--- src/rtl/serial_arith_pkg.sv ---
// rtl/serial_arith_pkg.sv - shared state encoding and sizing helper for the serial adder
package serial_arith_pkg;

  typedef enum logic [1:0] {
    IDLE  = 2'd0,
    SHIFT = 2'd1,
    HOLD  = 2'd2
  } state_t;

  // Bit-position counter width; never narrower than one bit.
  function automatic int cnt_width(input int w);
    int cw;
    cw = $clog2(w);
    return (cw < 1) ? 1 : cw;
  endfunction

endpackage

--- src/rtl/full_adder_cell.sv ---
// rtl/full_adder_cell.sv - single-bit combinational full adder
module full_adder_cell (
  input  logic a,
  input  logic b,
  input  logic ci,
  output logic s,
  output logic co
);

  assign s  = a ^ b ^ ci;
  assign co = (a & b) | (a & ci) | (b & ci);

endmodule

--- src/rtl/serial_adder.sv ---
// rtl/serial_adder.sv - bit-serial LSB-first adder with start and valid/ready handshakes
module serial_adder
  import serial_arith_pkg::*;
#(
  parameter int WIDTH = 8
) (
  input  logic             clk,
  input  logic             rst_n,
  input  logic             start,
  input  logic [WIDTH-1:0] a,
  input  logic [WIDTH-1:0] b,
  input  logic             cin,
  output logic             busy,
  output logic             out_valid,
  input  logic             out_ready,
  output logic [WIDTH-1:0] sum,
  output logic             cout
);

  localparam int            CW   = cnt_width(WIDTH);
  localparam logic [CW-1:0] LAST = CW'(WIDTH - 1);

  state_t           state, state_nx;
  logic [WIDTH-1:0] a_sh, b_sh, sum_nx;
  logic             carry;
  logic [CW-1:0]    count;
  logic             s, co, last;

  full_adder_cell u_fa (
    .a  (a_sh[0]),
    .b  (b_sh[0]),
    .ci (carry),
    .s  (s),
    .co (co)
  );

  assign last = (count == LAST);

  always_comb begin
    state_nx = state;
    busy     = 1'b1;
    // New sum bit enters at the MSB so the LSB lands at bit 0 after WIDTH shifts.
    sum_nx             = sum >> 1;
    sum_nx[WIDTH-1]    = s;
    case (state)
      IDLE: begin
        busy = 1'b0;
        if (start) state_nx = SHIFT;
      end
      SHIFT: if (last) state_nx = HOLD;
      HOLD:  if (out_ready) state_nx = IDLE;
      default: state_nx = IDLE;
    endcase
  end

  always_ff @(posedge clk or negedge rst_n) begin
    if (!rst_n) state <= IDLE;
    else        state <= state_nx;
  end

  always_ff @(posedge clk or negedge rst_n) begin
    if (!rst_n) begin
      a_sh      <= '0;
      b_sh      <= '0;
      carry     <= 1'b0;
      count     <= '0;
      sum       <= '0;
      cout      <= 1'b0;
      out_valid <= 1'b0;
    end else begin
      case (state)
        IDLE: begin
          if (start) begin
            a_sh  <= a;
            b_sh  <= b;
            carry <= cin;
            count <= '0;
          end
        end
        SHIFT: begin
          a_sh  <= a_sh >> 1;
          b_sh  <= b_sh >> 1;
          carry <= co;
          sum   <= sum_nx;
          if (last) begin
            out_valid <= 1'b1;
            cout      <= co;
          end else begin
            count <= count + CW'(1);
          end
        end
        HOLD: begin
          if (out_ready) out_valid <= 1'b0;
        end
        default: ;
      endcase
    end
  end

endmodule

--- config.mk ---
export PLATFORM = asap7
export DESIGN_NAME = serial_adder
export DESIGN_NICKNAME = d
export VERILOG_FILES = /design/src/rtl/serial_arith_pkg.sv /design/src/rtl/full_adder_cell.sv /design/src/rtl/serial_adder.sv
export SDC_FILE = /design/constraint.sdc
export NUM_CORES = 1
export LEC_CHECK = 0
export ABC_CLOCK_PERIOD_IN_PS = 140
export BUFFER_PORTS_ARGS = -buffer_cell BUFx2_ASAP7_75t_R
export CORE_UTILIZATION = 37
export CORNER = BC
export CTS_CLUSTER_SIZE = 30
export DETAILED_ROUTE_END_ITERATION = 12
export PLACE_DENSITY = 0.68
export RECOVER_POWER = 50
export SYNTH_ARGS = -nofsm -noshare
export SYNTH_HDL_FRONTEND = slang
export SYNTH_HIERARCHICAL = 1
export SYNTH_MINIMUM_KEEP_SIZE = 0
export SYNTH_SLANG_ARGS = --single-unit
--- constraint.sdc ---
# times in ps, capacitances in fF
create_clock -name clk -period 140 [get_ports clk]
set_input_delay 0 -clock clk [delete_from_list [all_inputs] [get_ports clk]]
set_output_delay 0 -clock clk [all_outputs]
set_load 1 [all_outputs]
==> results.toml, run 1 <==
[run_status]
status = "complete, but fails checks"
failed_checks = "setup timing"

[placement]
port_buffers = 31
dpl_worst_slack_ps = -15.1
dp_hpwl_um = 354
globalplace.congestion = 0.538

[floorplan]
rows = 29
die_area_um2 = 103
start_util_pct = 38.8
io_pins = 32
core_area_um2 = 63.4
die_height_um = 10.2
die_w_um = 10.2

[pwr]
p_switching_mw = 0.975
swShare_pct = 36.8
p_leak_nw = 19.8
p_int_mw = 1.67
pwr-share-seq_pct = 27.0
ir_drop_mv = 15.4
clockPowerShare_pct = 8.0
comb_power_share_pct = 65.0
p_per_area_nw_per_um2 = 71700

[worst_setup_path]
reg2reg_from = "a_sh[0]$_DFFE_PN0P_"
cp-end-kind = "flop"
cp-endpoint = "sum[7]$_DFFE_PN0P_"
critPathLaunchType = "flop"
r2r_cells = 5
worstPathRequired_ps = 163
worst-setup-path-type = "flop to flop"
cp.arrival_ps = 184
r2r-end = "sum[7]$_DFFE_PN0P_"
r2r_slack_ps = -21
crit_fanout = 2
cp-startpoint = "a_sh[0]$_DFFE_PN0P_"

[synthesis]
avgSynthCellArea_um2 = 0.144
yosysTopAreaCellShare_pct = 49.3
ys.flop_type = "DFFASRHQNx1"
synth_xor_area_share_pct = 0
synth-seq-cells = 32
synth_compound_area_share_pct = 23.0
yosys.area_share.simple_pct = 14.3
netlist_area_um2 = 24.6
synthAdderAreaFrac_pct = 0.829
yosys.area.top_type = "DFFASRHQNx1"
synth_comb_area_leader = "compound AO/OA/AOI/OAI gates"
yosys.cell_count.top_type = "DFFASRHQNx1"
ys_top_cells_by_area = "DFFASRHQNx1, OR3x1, AOI21x1"
synth_top_cells_by_count = "DFFASRHQNx1, INVx1, OR3x1"
yosysSeqAreaShare_pct = 49.3
synth_cell_type_count = 25
ys.warnings.count = 33
netlist_instances = 171
synthArstFlopShare_pct = 100

[sta]
period_needed_ps = 161
rsz0062_at_grt = "yes"
hold_viol_final = 0
fmax_mhz = 6220
maxSlewHeadroom_pct = 66.1
fin_ws_ps = -20.7
fin_skew_ps = 3.01
finalSetupViolCount = 28
whs_ps = 0.559
finalCritPeriodShare_pct = 115
fin_setup_tns_ps = -319
slew_viol_final = 0
worst_pin_slew_ps = 108

[finish]
final_layout_size_suffix_gt1_share_pct = 49.8
fin_nets = 326
antennaDiodeCount = 0
area_growth_pct = 50.0

[route]
viasPerCell = 5.69
drc = 0
vias = 2066
post_drt_wl_per_cell_um = 1.52
drt-total-wl_um = 553
drtAntennaViolNets = 0
initialDrtViolationCount = 29
dr.pass1.iters = 2

[clocking]
clock-sinks = 32
cts_buffer_depth = 2
htreeDepth = 2
clk_pin_slew_ps = 22
cts_tree = "done"
cts_buffers = 5
root_buffer = "BUFx2"
insertion_delay_ps = 36

[worst_hold_path]
hold_path.class = "input pin to async pin"

[grt]
grt_pass1_vias = 1980
track_usage_pct = 6.86
overflow = 0
grt_max_degree = 33
grt_pass1_wl_um = 885

[flow_run]
cap_violations = 0
## sequential cells by signal, indices dropped and copies added (netlist names)
name and flops:
a_sh 8, b_sh 8, carry 1, count 3
cout 1, out_valid 1, state 2, sum 8
## per-stage QoR
| stage | power, mW | cell area, um2 | std cells | util (%) |
|---|---|---|---|---|
| after CTS | 2.54 | 35.8 | 356 | 56.5 |
| after detailed placement | 2.12 | 30.7 | 301 | 48.3 |
| after floorplan | 1.87 | 26.0 | 202 | - |
| after global placement | 2.10 | 30.7 | 301 | 48.3 |
| final | 2.65 | 36.9 | 363 | 58.2 |
| after global routing | 2.74 | 36.9 | 363 | 58.2 |
## worst min-delay path by stage
stage | from | endpoint | slack, ps
after global placement | out_ready | state[1]$_DFFE_PN0P_ | 19
after detailed placement | out_ready | state[1]$_DFFE_PN0P_ | 20
after global routing | a[0] | a_sh[0]$_DFFE_PN0P_ | 0.4
after CTS | a[0] | a_sh[0]$_DFFE_PN0P_ | 0.2
after floorplan | rst_n | a_sh[0]$_DFFE_PN0P_ | -17
final | rst_n | sum[6]$_DFFE_PN0P_ | 0.6
## layout make-up
class | count | area, um2
sequential | 32 | 12.1
tap | 58 | 1.69
inverter | 35 | 1.72
timing repair buffer | 101 | 9.03
timing repair inverter | 2 | 0.204
multi-input combinational | 95 | 10.1
fill | 350 | 26.5
clock buffer | 8 | 0.685
tie | 32 | 1.40
## routing by layer
layer / GRT usage (%) / vias up / routed length, um
M1: - / 801 / -
M2: 14.8 / 1129 / 203
M3: 14.0 / 109 / 278
M4: 2.34 / 27 / 47
M5: 2.48 / 0 / 24
M6: 0 / 0 / 0
M7: 0 / - / 0
## timing repair
| action | in CTS | in global routing |
|---|---|---|
| setup endpoints to repair | 29 | 32 |
| hold buffers | 36 | 1 |
| pin swaps | 11 | 9 |
| gates cloned | 5 | 3 |
| resized for setup | 25 | 13 |
| hold endpoints to repair | 52 | 1 |
| setup buffers | 6 | 3 |
## power by group through the flow
stage,clock network (mW),logic [mW],registers [mW]
after CTS,0.215,1.61,0.716
after detailed placement,0,1.39,0.727
after global routing,0.226,1.79,0.727
after floorplan,0,1.15,0.725
after global placement,0,1.38,0.726
final,0.211,1.72,0.716
## critical path: stages, from the launching register on
cell and delay [ps]:
DFFASRHQNx1 46, INVx1 14, FAx1 49, INVx3 9
AND3x1 18, AO21x1 12
## logic make-up (layout without fill, tap and decap cells)
logic type / count (synthesis) / after routing
buf+inv: 46 / 146
other cells: 1 / 32
simple gates: 40 / 41
compound gates: 51 / 53
fa+ha+maj: 1 / 1
flops: 32 / 32
## placed cells by master, fill, tap and decap left out, types with 2 or more instances in the layout
cell	instances
BUFx2	74
DFFASRHQNx1	32
TIEHIx1	32
INVx1	30
OR3x1	22
BUFx6f	17
BUFx3	16
AOI21x1	14
OA21x2	13
OA211x2	13
AND3x1	5
AO21x1	5
NAND2x2	3
AND2x4	3
OAI21x1	3
NAND2x1	3
AO22x1	3
INVx2	2
OR4x1	2
INVx3	2
Power figures use the tool's default switching activity.
==> run 2: changes to the inputs <==
--- a/config.mk
+++ b/config.mk
@@ -7,12 +7,13 @@
 export LEC_CHECK = 0
 export ABC_CLOCK_PERIOD_IN_PS = 140
 export BUFFER_PORTS_ARGS = -buffer_cell BUFx2_ASAP7_75t_R
-export CORE_UTILIZATION = 37
+export CORE_UTILIZATION = 51
 export CORNER = BC
 export CTS_CLUSTER_SIZE = 30
 export DETAILED_ROUTE_END_ITERATION = 12
-export PLACE_DENSITY = 0.68
+export PLACE_DENSITY = 0.85
 export RECOVER_POWER = 50
+export SLEW_MARGIN = 20
 export SYNTH_ARGS = -nofsm -noshare
 export SYNTH_HDL_FRONTEND = slang
 export SYNTH_HIERARCHICAL = 1
==> run 2 against run 1 <==
Against the previous run: the flow still finishes with violations (setup timing); largest cell class unchanged; clock-buffer cell count unchanged; final area shrank 1.8%; highest routed layer unchanged; maximum frequency increased by 2.4%; setup slack better by 3.7 ps; via count grew 6.6%; hold slack improved by 0.18 ps; largest power group unchanged; sequential share of layout area up 0.59 points.
==> results.toml, run 2 (synthesis gave the netlist of run 1 again) <==
[route]
drt-total-wl_um = 600
initialDrtViolationCount = 40
viasPerCell = 6.22
dr.pass1.iters = 3
post_drt_wl_per_cell_um = 1.69
drtAntennaViolNets = 0
drc = 0
vias = 2202

[worst_setup_path]
critPathLaunchType = "flop"
r2r_slack_ps = -17
cp-end-kind = "flop"
worst-setup-path-type = "flop to flop"
cp.arrival_ps = 180
reg2reg_from = "state[0]$_DFFE_PN0P_"
r2r-end = "a_sh[6]$_DFFE_PN0P_"
worstPathRequired_ps = 163
cp-endpoint = "a_sh[6]$_DFFE_PN0P_"
r2r_cells = 5
crit_fanout = 6
cp-startpoint = "state[0]$_DFFE_PN0P_"

[floorplan]
core_area_um2 = 46.7
rows = 25
io_pins = 32
die_area_um2 = 80.1
die_w_um = 8.95
die_height_um = 8.95
start_util_pct = 52.8

[sta]
fmax_mhz = 6370
finalCritPeriodShare_pct = 112
period_needed_ps = 157
finalSetupViolCount = 33
slew_viol_final = 0
maxSlewHeadroom_pct = 67.4
rsz0062_at_grt = "yes"
worst_pin_slew_ps = 104
hold_viol_final = 0
fin_skew_ps = 3.39
fin_ws_ps = -16.9
whs_ps = 0.742

[finish]
fin_nets = 325
final_cell_mix = "BUFx2, DFFASRHQNx1, TIEHIx1"
antennaDiodeCount = 0
reg.largest.list = "a_sh: 8 flops, b_sh: 8 flops, sum: 8 flops"
final_layout_size_suffix_gt1_share_pct = 50.3
area_growth_pct = 47.3
fillers = 195
fin_util_pct = 77.8
layout_commonest_cell = "BUFx2"

[grt]
track_usage_pct = 9.62
overflow = 0
grt_pass1_wl_um = 957
grt_max_degree = 33
grt_pass1_vias = 2038

[pwr]
p_per_area_nw_per_um2 = 72400
p_int_mw = 1.64
clockPowerShare_pct = 8.1
swShare_pct = 37.6
total_power_mw = 2.63
p_switching_mw = 0.988
p_leak_nw = 19.3
ir_drop_mv = 14.1
comb_power_share_pct = 64.6
pwr-share-seq_pct = 27.4

[clocking]
clock-sinks = 32
clk_pin_slew_ps = 21
cts_buffer_depth = 2
cts_tree = "done"
cts_buffers = 5
htreeDepth = 2
root_buffer = "BUFx2"
insertion_delay_ps = 38

[placement]
globalplace.congestion = 0.486
port_buffers = 31
dp_hpwl_um = 331

[worst_hold_path]
hold_path.class = "input pin to flop"

[flow_run]
cap_violations = 0

[run_status]
failed_checks = "setup timing"
status = "complete, but fails checks"
run 2: layout make-up:
| class | count | area (um2) | area share [%] |
|---|---|---|---|
| Sequential cell | 32 | 12.1 | 33.4 |
| Multi-Input combinational cell | 94 | 9.97 | 27.5 |
| Timing Repair Buffer | 101 | 8.69 | 24.0 |
| Inverter | 35 | 1.75 | 4.82 |
| Tap cell | 50 | 1.46 | 4.02 |
| Tie cell | 32 | 1.40 | 3.86 |
| Clock buffer | 8 | 0.685 | 1.89 |
| Timing Repair inverter | 2 | 0.190 | 0.523 |
run 2: timing repair:
action,4_1_cts,5_1_grt
gates resized for setup,24,9
setup buffers,11,4
pin swaps,13,15
cloned,4,0
endpoints found under the hold margin,52,0
hold buffers,36,0
endpoints found under the setup margin,28,32
run 2: worst min path at each step:
stage / startpoint / end / slack (ps) / cells past startpoint
4_1_cts: b[2] / b_sh[2]$_DFFE_PN0P_ / 0.6 / 5
5_1_grt: b[0] / b_sh[0]$_DFFE_PN0P_ / 0.2 / 5
3_5_place_dp: out_ready / state[1]$_DFFE_PN0P_ / 19 / 3
6_report: b[0] / b_sh[0]$_DFFE_PN0P_ / 0.7 / 5
3_3_place_gp: out_ready / state[1]$_DFFE_PN0P_ / 19 / 3
2_1_floorplan: rst_n / a_sh[0]$_DFFE_PN0P_ / -17 / 0
run 2: routing by layer:
layer	track usage [%]	vias up	wire length [um]
M1	-	798	-
M2	20.6	1168	185
M3	19.8	199	305
M4	2.99	37	78
M5	3.52	0	31
M6	0	0	0
M7	0	-	0
run 2: through the flow:
step           cells  cell area (um2)  setup slack [ps]  TNS (ps)
3_3_place_gp     291             30.2             -11.8      -205
6_report         354             36.3             -16.9      -342
4_1_cts          350             35.7             -14.4      -251
2_1_floorplan    202             26.0             -13.4      -110
5_1_grt          354             36.3             -19.3      -426
3_5_place_dp     291             30.2             -13.8      -224
run 2: power by group through the flow:
stage | clock [mW] | combinational (mW) | sequential, mW
floorplan | 0 | 1.15 | 0.725
global placement | 0 | 1.34 | 0.723
detailed placement | 0 | 1.36 | 0.726
CTS | 0.208 | 1.60 | 0.714
global route | 0.221 | 1.76 | 0.725
finish | 0.212 | 1.70 | 0.719
run 2: worst max-delay path, stage by stage, from the launching register on:
cell,delay [ps]
DFFASRHQNx1,49
BUFx3,21
BUFx6f,16
OR3x1,20
OA211x2,27
AOI21x1,10
==> run 3: changes to the inputs <==
--- a/config.mk
+++ b/config.mk
@@ -11,6 +11,7 @@
 export CORNER = BC
 export CTS_CLUSTER_SIZE = 30
 export DETAILED_ROUTE_END_ITERATION = 12
+export GPL_TIMING_DRIVEN = 0
 export PLACE_DENSITY = 0.85
 export RECOVER_POWER = 50
 export SLEW_MARGIN = 20
==> run 3 against run 2 <==
Against the previous run: the flow still finishes with violations (setup timing); non-clock buffer count increased by 6; cell count increased by 0.56%; sequential share of layout area decreased by 0.72 points; clock skew decreased by 0.49 ps; global-route usage decreased by 0.50 points; final area increased by 2.2%; register-to-register slack got worse by 5 ps.
==> results.toml, run 3 (synthesis gave the netlist of run 1 again) <==
[finish]
layout_commonest_cell = "BUFx2"
final_layout_size_suffix_gt1_share_pct = 49.0
final_cell_mix = "BUFx2, DFFASRHQNx1, TIEHIx1"
reg.largest.list = "a_sh: 8 flops, b_sh: 8 flops, sum: 8 flops"
fin_util_pct = 79.5
area_growth_pct = 50.6
fin_nets = 327
antennaDiodeCount = 0

[sta]
hold_viol_final = 0
fin_ws_ps = -21.7
rsz0062_at_grt = "yes"
worst_pin_slew_ps = 101
fmax_mhz = 6180
period_needed_ps = 162
finalSetupViolCount = 32
maxSlewHeadroom_pct = 68.4
fin_skew_ps = 2.90
fin_setup_tns_ps = -383
slew_viol_final = 0
finalCritPeriodShare_pct = 115

[worst_setup_path]
reg2reg_from = "carry$_DFFE_PN0P_"
path_delay_family = "adder cells"
crit_chain = "INVx1 > FAx1 > INVx3 > AND3x1 > AO21x1"
r2r_slack_ps = -22
worst-setup-path-type = "flop to flop"
cp.depth = 5
cp.arrival_ps = 186
worst_path_largest_cell_delay_ps = 49
worstPathRequired_ps = 165
critPathLaunchType = "flop"
cp-end-kind = "flop"
r2r_cells = 5
cp_num_buf_inv = 2
r2r-end = "sum[7]$_DFFE_PN0P_"
critPathSlowestCell = "FAx1"
crit_fanout = 2

[grt]
grt_max_degree = 33
grt_pass1_vias = 1953
track_usage_pct = 9.12
grt_pass1_wl_um = 910
overflow = 0

[floorplan]
die_w_um = 8.95
start_util_pct = 52.8
die_height_um = 8.95
die_area_um2 = 80.1
core_area_um2 = 46.7
io_pins = 32
rows = 25

[placement]
dpl_worst_slack_ps = -18.7
port_buffers = 31
globalplace.congestion = 0.485
dp_hpwl_um = 314

[worst_hold_path]
min-delay-start = "out_ready"
hold_path.class = "input pin to flop"
hold_depth = 5
hold-path-endpoint = "state[1]$_DFFE_PN0P_"

[run_status]
status = "complete, but fails checks"
failed_checks = "setup timing"

[pwr]
p_leak_nw = 20.4
p_per_area_nw_per_um2 = 72100
ir_drop_mv = 14.8

[clocking]
insertion_delay_ps = 37
cts_buffer_depth = 2
root_buffer = "BUFx2"
htreeDepth = 2
clk_pin_slew_ps = 21
clock-sinks = 32
cts_tree = "done"
cts_buffers = 5

[route]
post_drt_wl_per_cell_um = 1.64
dr.pass1.iters = 4
drt-total-wl_um = 584
drc = 0
viasPerCell = 5.98
drtAntennaViolNets = 0
initialDrtViolationCount = 28
vias = 2130

[flow_run]
cap_violations = 0
run 3: cell types whose count changed in the layout (fill, tap and decap cells not counted), moves of 2 or more:
cell / change
AO22x1: +4
BUFx6f: -3
BUFx3: -3
INVx4: -2
BUFx12f: +6
BUFx2: +5
OA21x2: -2
AO22x2: -4
run 3: through the flow:
| step | power (mW) | cell area, um2 | instances | hold WS (ps) |
|---|---|---|---|---|
| finish | 2.67 | 37.1 | 356 | 3.00 |
| CTS | 2.54 | 36.0 | 347 | 0.524 |
| detailed placement | 2.05 | 29.8 | 283 | 18.6 |
| global route | 2.75 | 37.1 | 356 | 1.41 |
| floorplan | 1.87 | 26.0 | 202 | -16.9 |
| global placement | 2.04 | 29.8 | 283 | 18.5 |
run 3: how the worst max path moves through the flow:
stage                    endpoint  slack [ps]                  from
2_1_floorplan    cout$_DFFE_PN0P_         -13  state[0]$_DFFE_PN0P_
3_3_place_gp     cout$_DFFE_PN0P_         -18  state[0]$_DFFE_PN0P_
3_5_place_dp     cout$_DFFE_PN0P_         -19  state[0]$_DFFE_PN0P_
4_1_cts        sum[7]$_DFFE_PN0P_         -22   b_sh[0]$_DFFE_PN0P_
5_1_grt        sum[7]$_DFFE_PN0P_         -25     carry$_DFFE_PN0P_
6_report       sum[7]$_DFFE_PN0P_         -22     carry$_DFFE_PN0P_
run 3: area by class of cell:
cell class                      instances  area, um2
Buffer                                 10       1.66
Clock buffer                            8      0.685
Fill cell                             196       9.58
Inverter                               35       1.72
Multi-Input combinational cell         92       9.64
Sequential cell                        32       12.1
Tap cell                               50       1.46
Tie cell                               32       1.40
Timing Repair Buffer                   97       8.38
run 3: timing repair:
item | CTS | global route
hold endpoints to repair | 52 | 0
gates cloned | 3 | 0
hold buffers | 41 | 0
setup buffers | 12 | 10
setup endpoints to repair | 32 | 32
gates resized for setup | 26 | 8
pin swaps | 17 | 14
run 3: power breakdown:
part	internal [mW]	switching [mW]	total, mW	leakage (nW)
Sequential	0.609	0.120	0.729	3.80
Clock	0.0980	0.114	0.212	0.457
Combinational	0.985	0.747	1.73	16.1
Total	1.69	0.981	2.67	20.4
run 3: tightest hold or removal path: cells and delay by family:
kind | cells | cell delay [ps]
and+or+nand+nor | 2 | 19
buffers and inverters | 3 | 34
run 3: routing by layer:
| metal | GRT usage (%) | vias up | routed length (um) |
|---|---|---|---|
| M5 | 3.90 | 2 | 28 |
| M2 | 20.5 | 1136 | 201 |
| M3 | 17.6 | 162 | 297 |
| M4 | 2.73 | 32 | 55 |
| M7 | 0 | - | 0 |
| M1 | - | 798 | - |
| M6 | 0 | 0 | 1 |
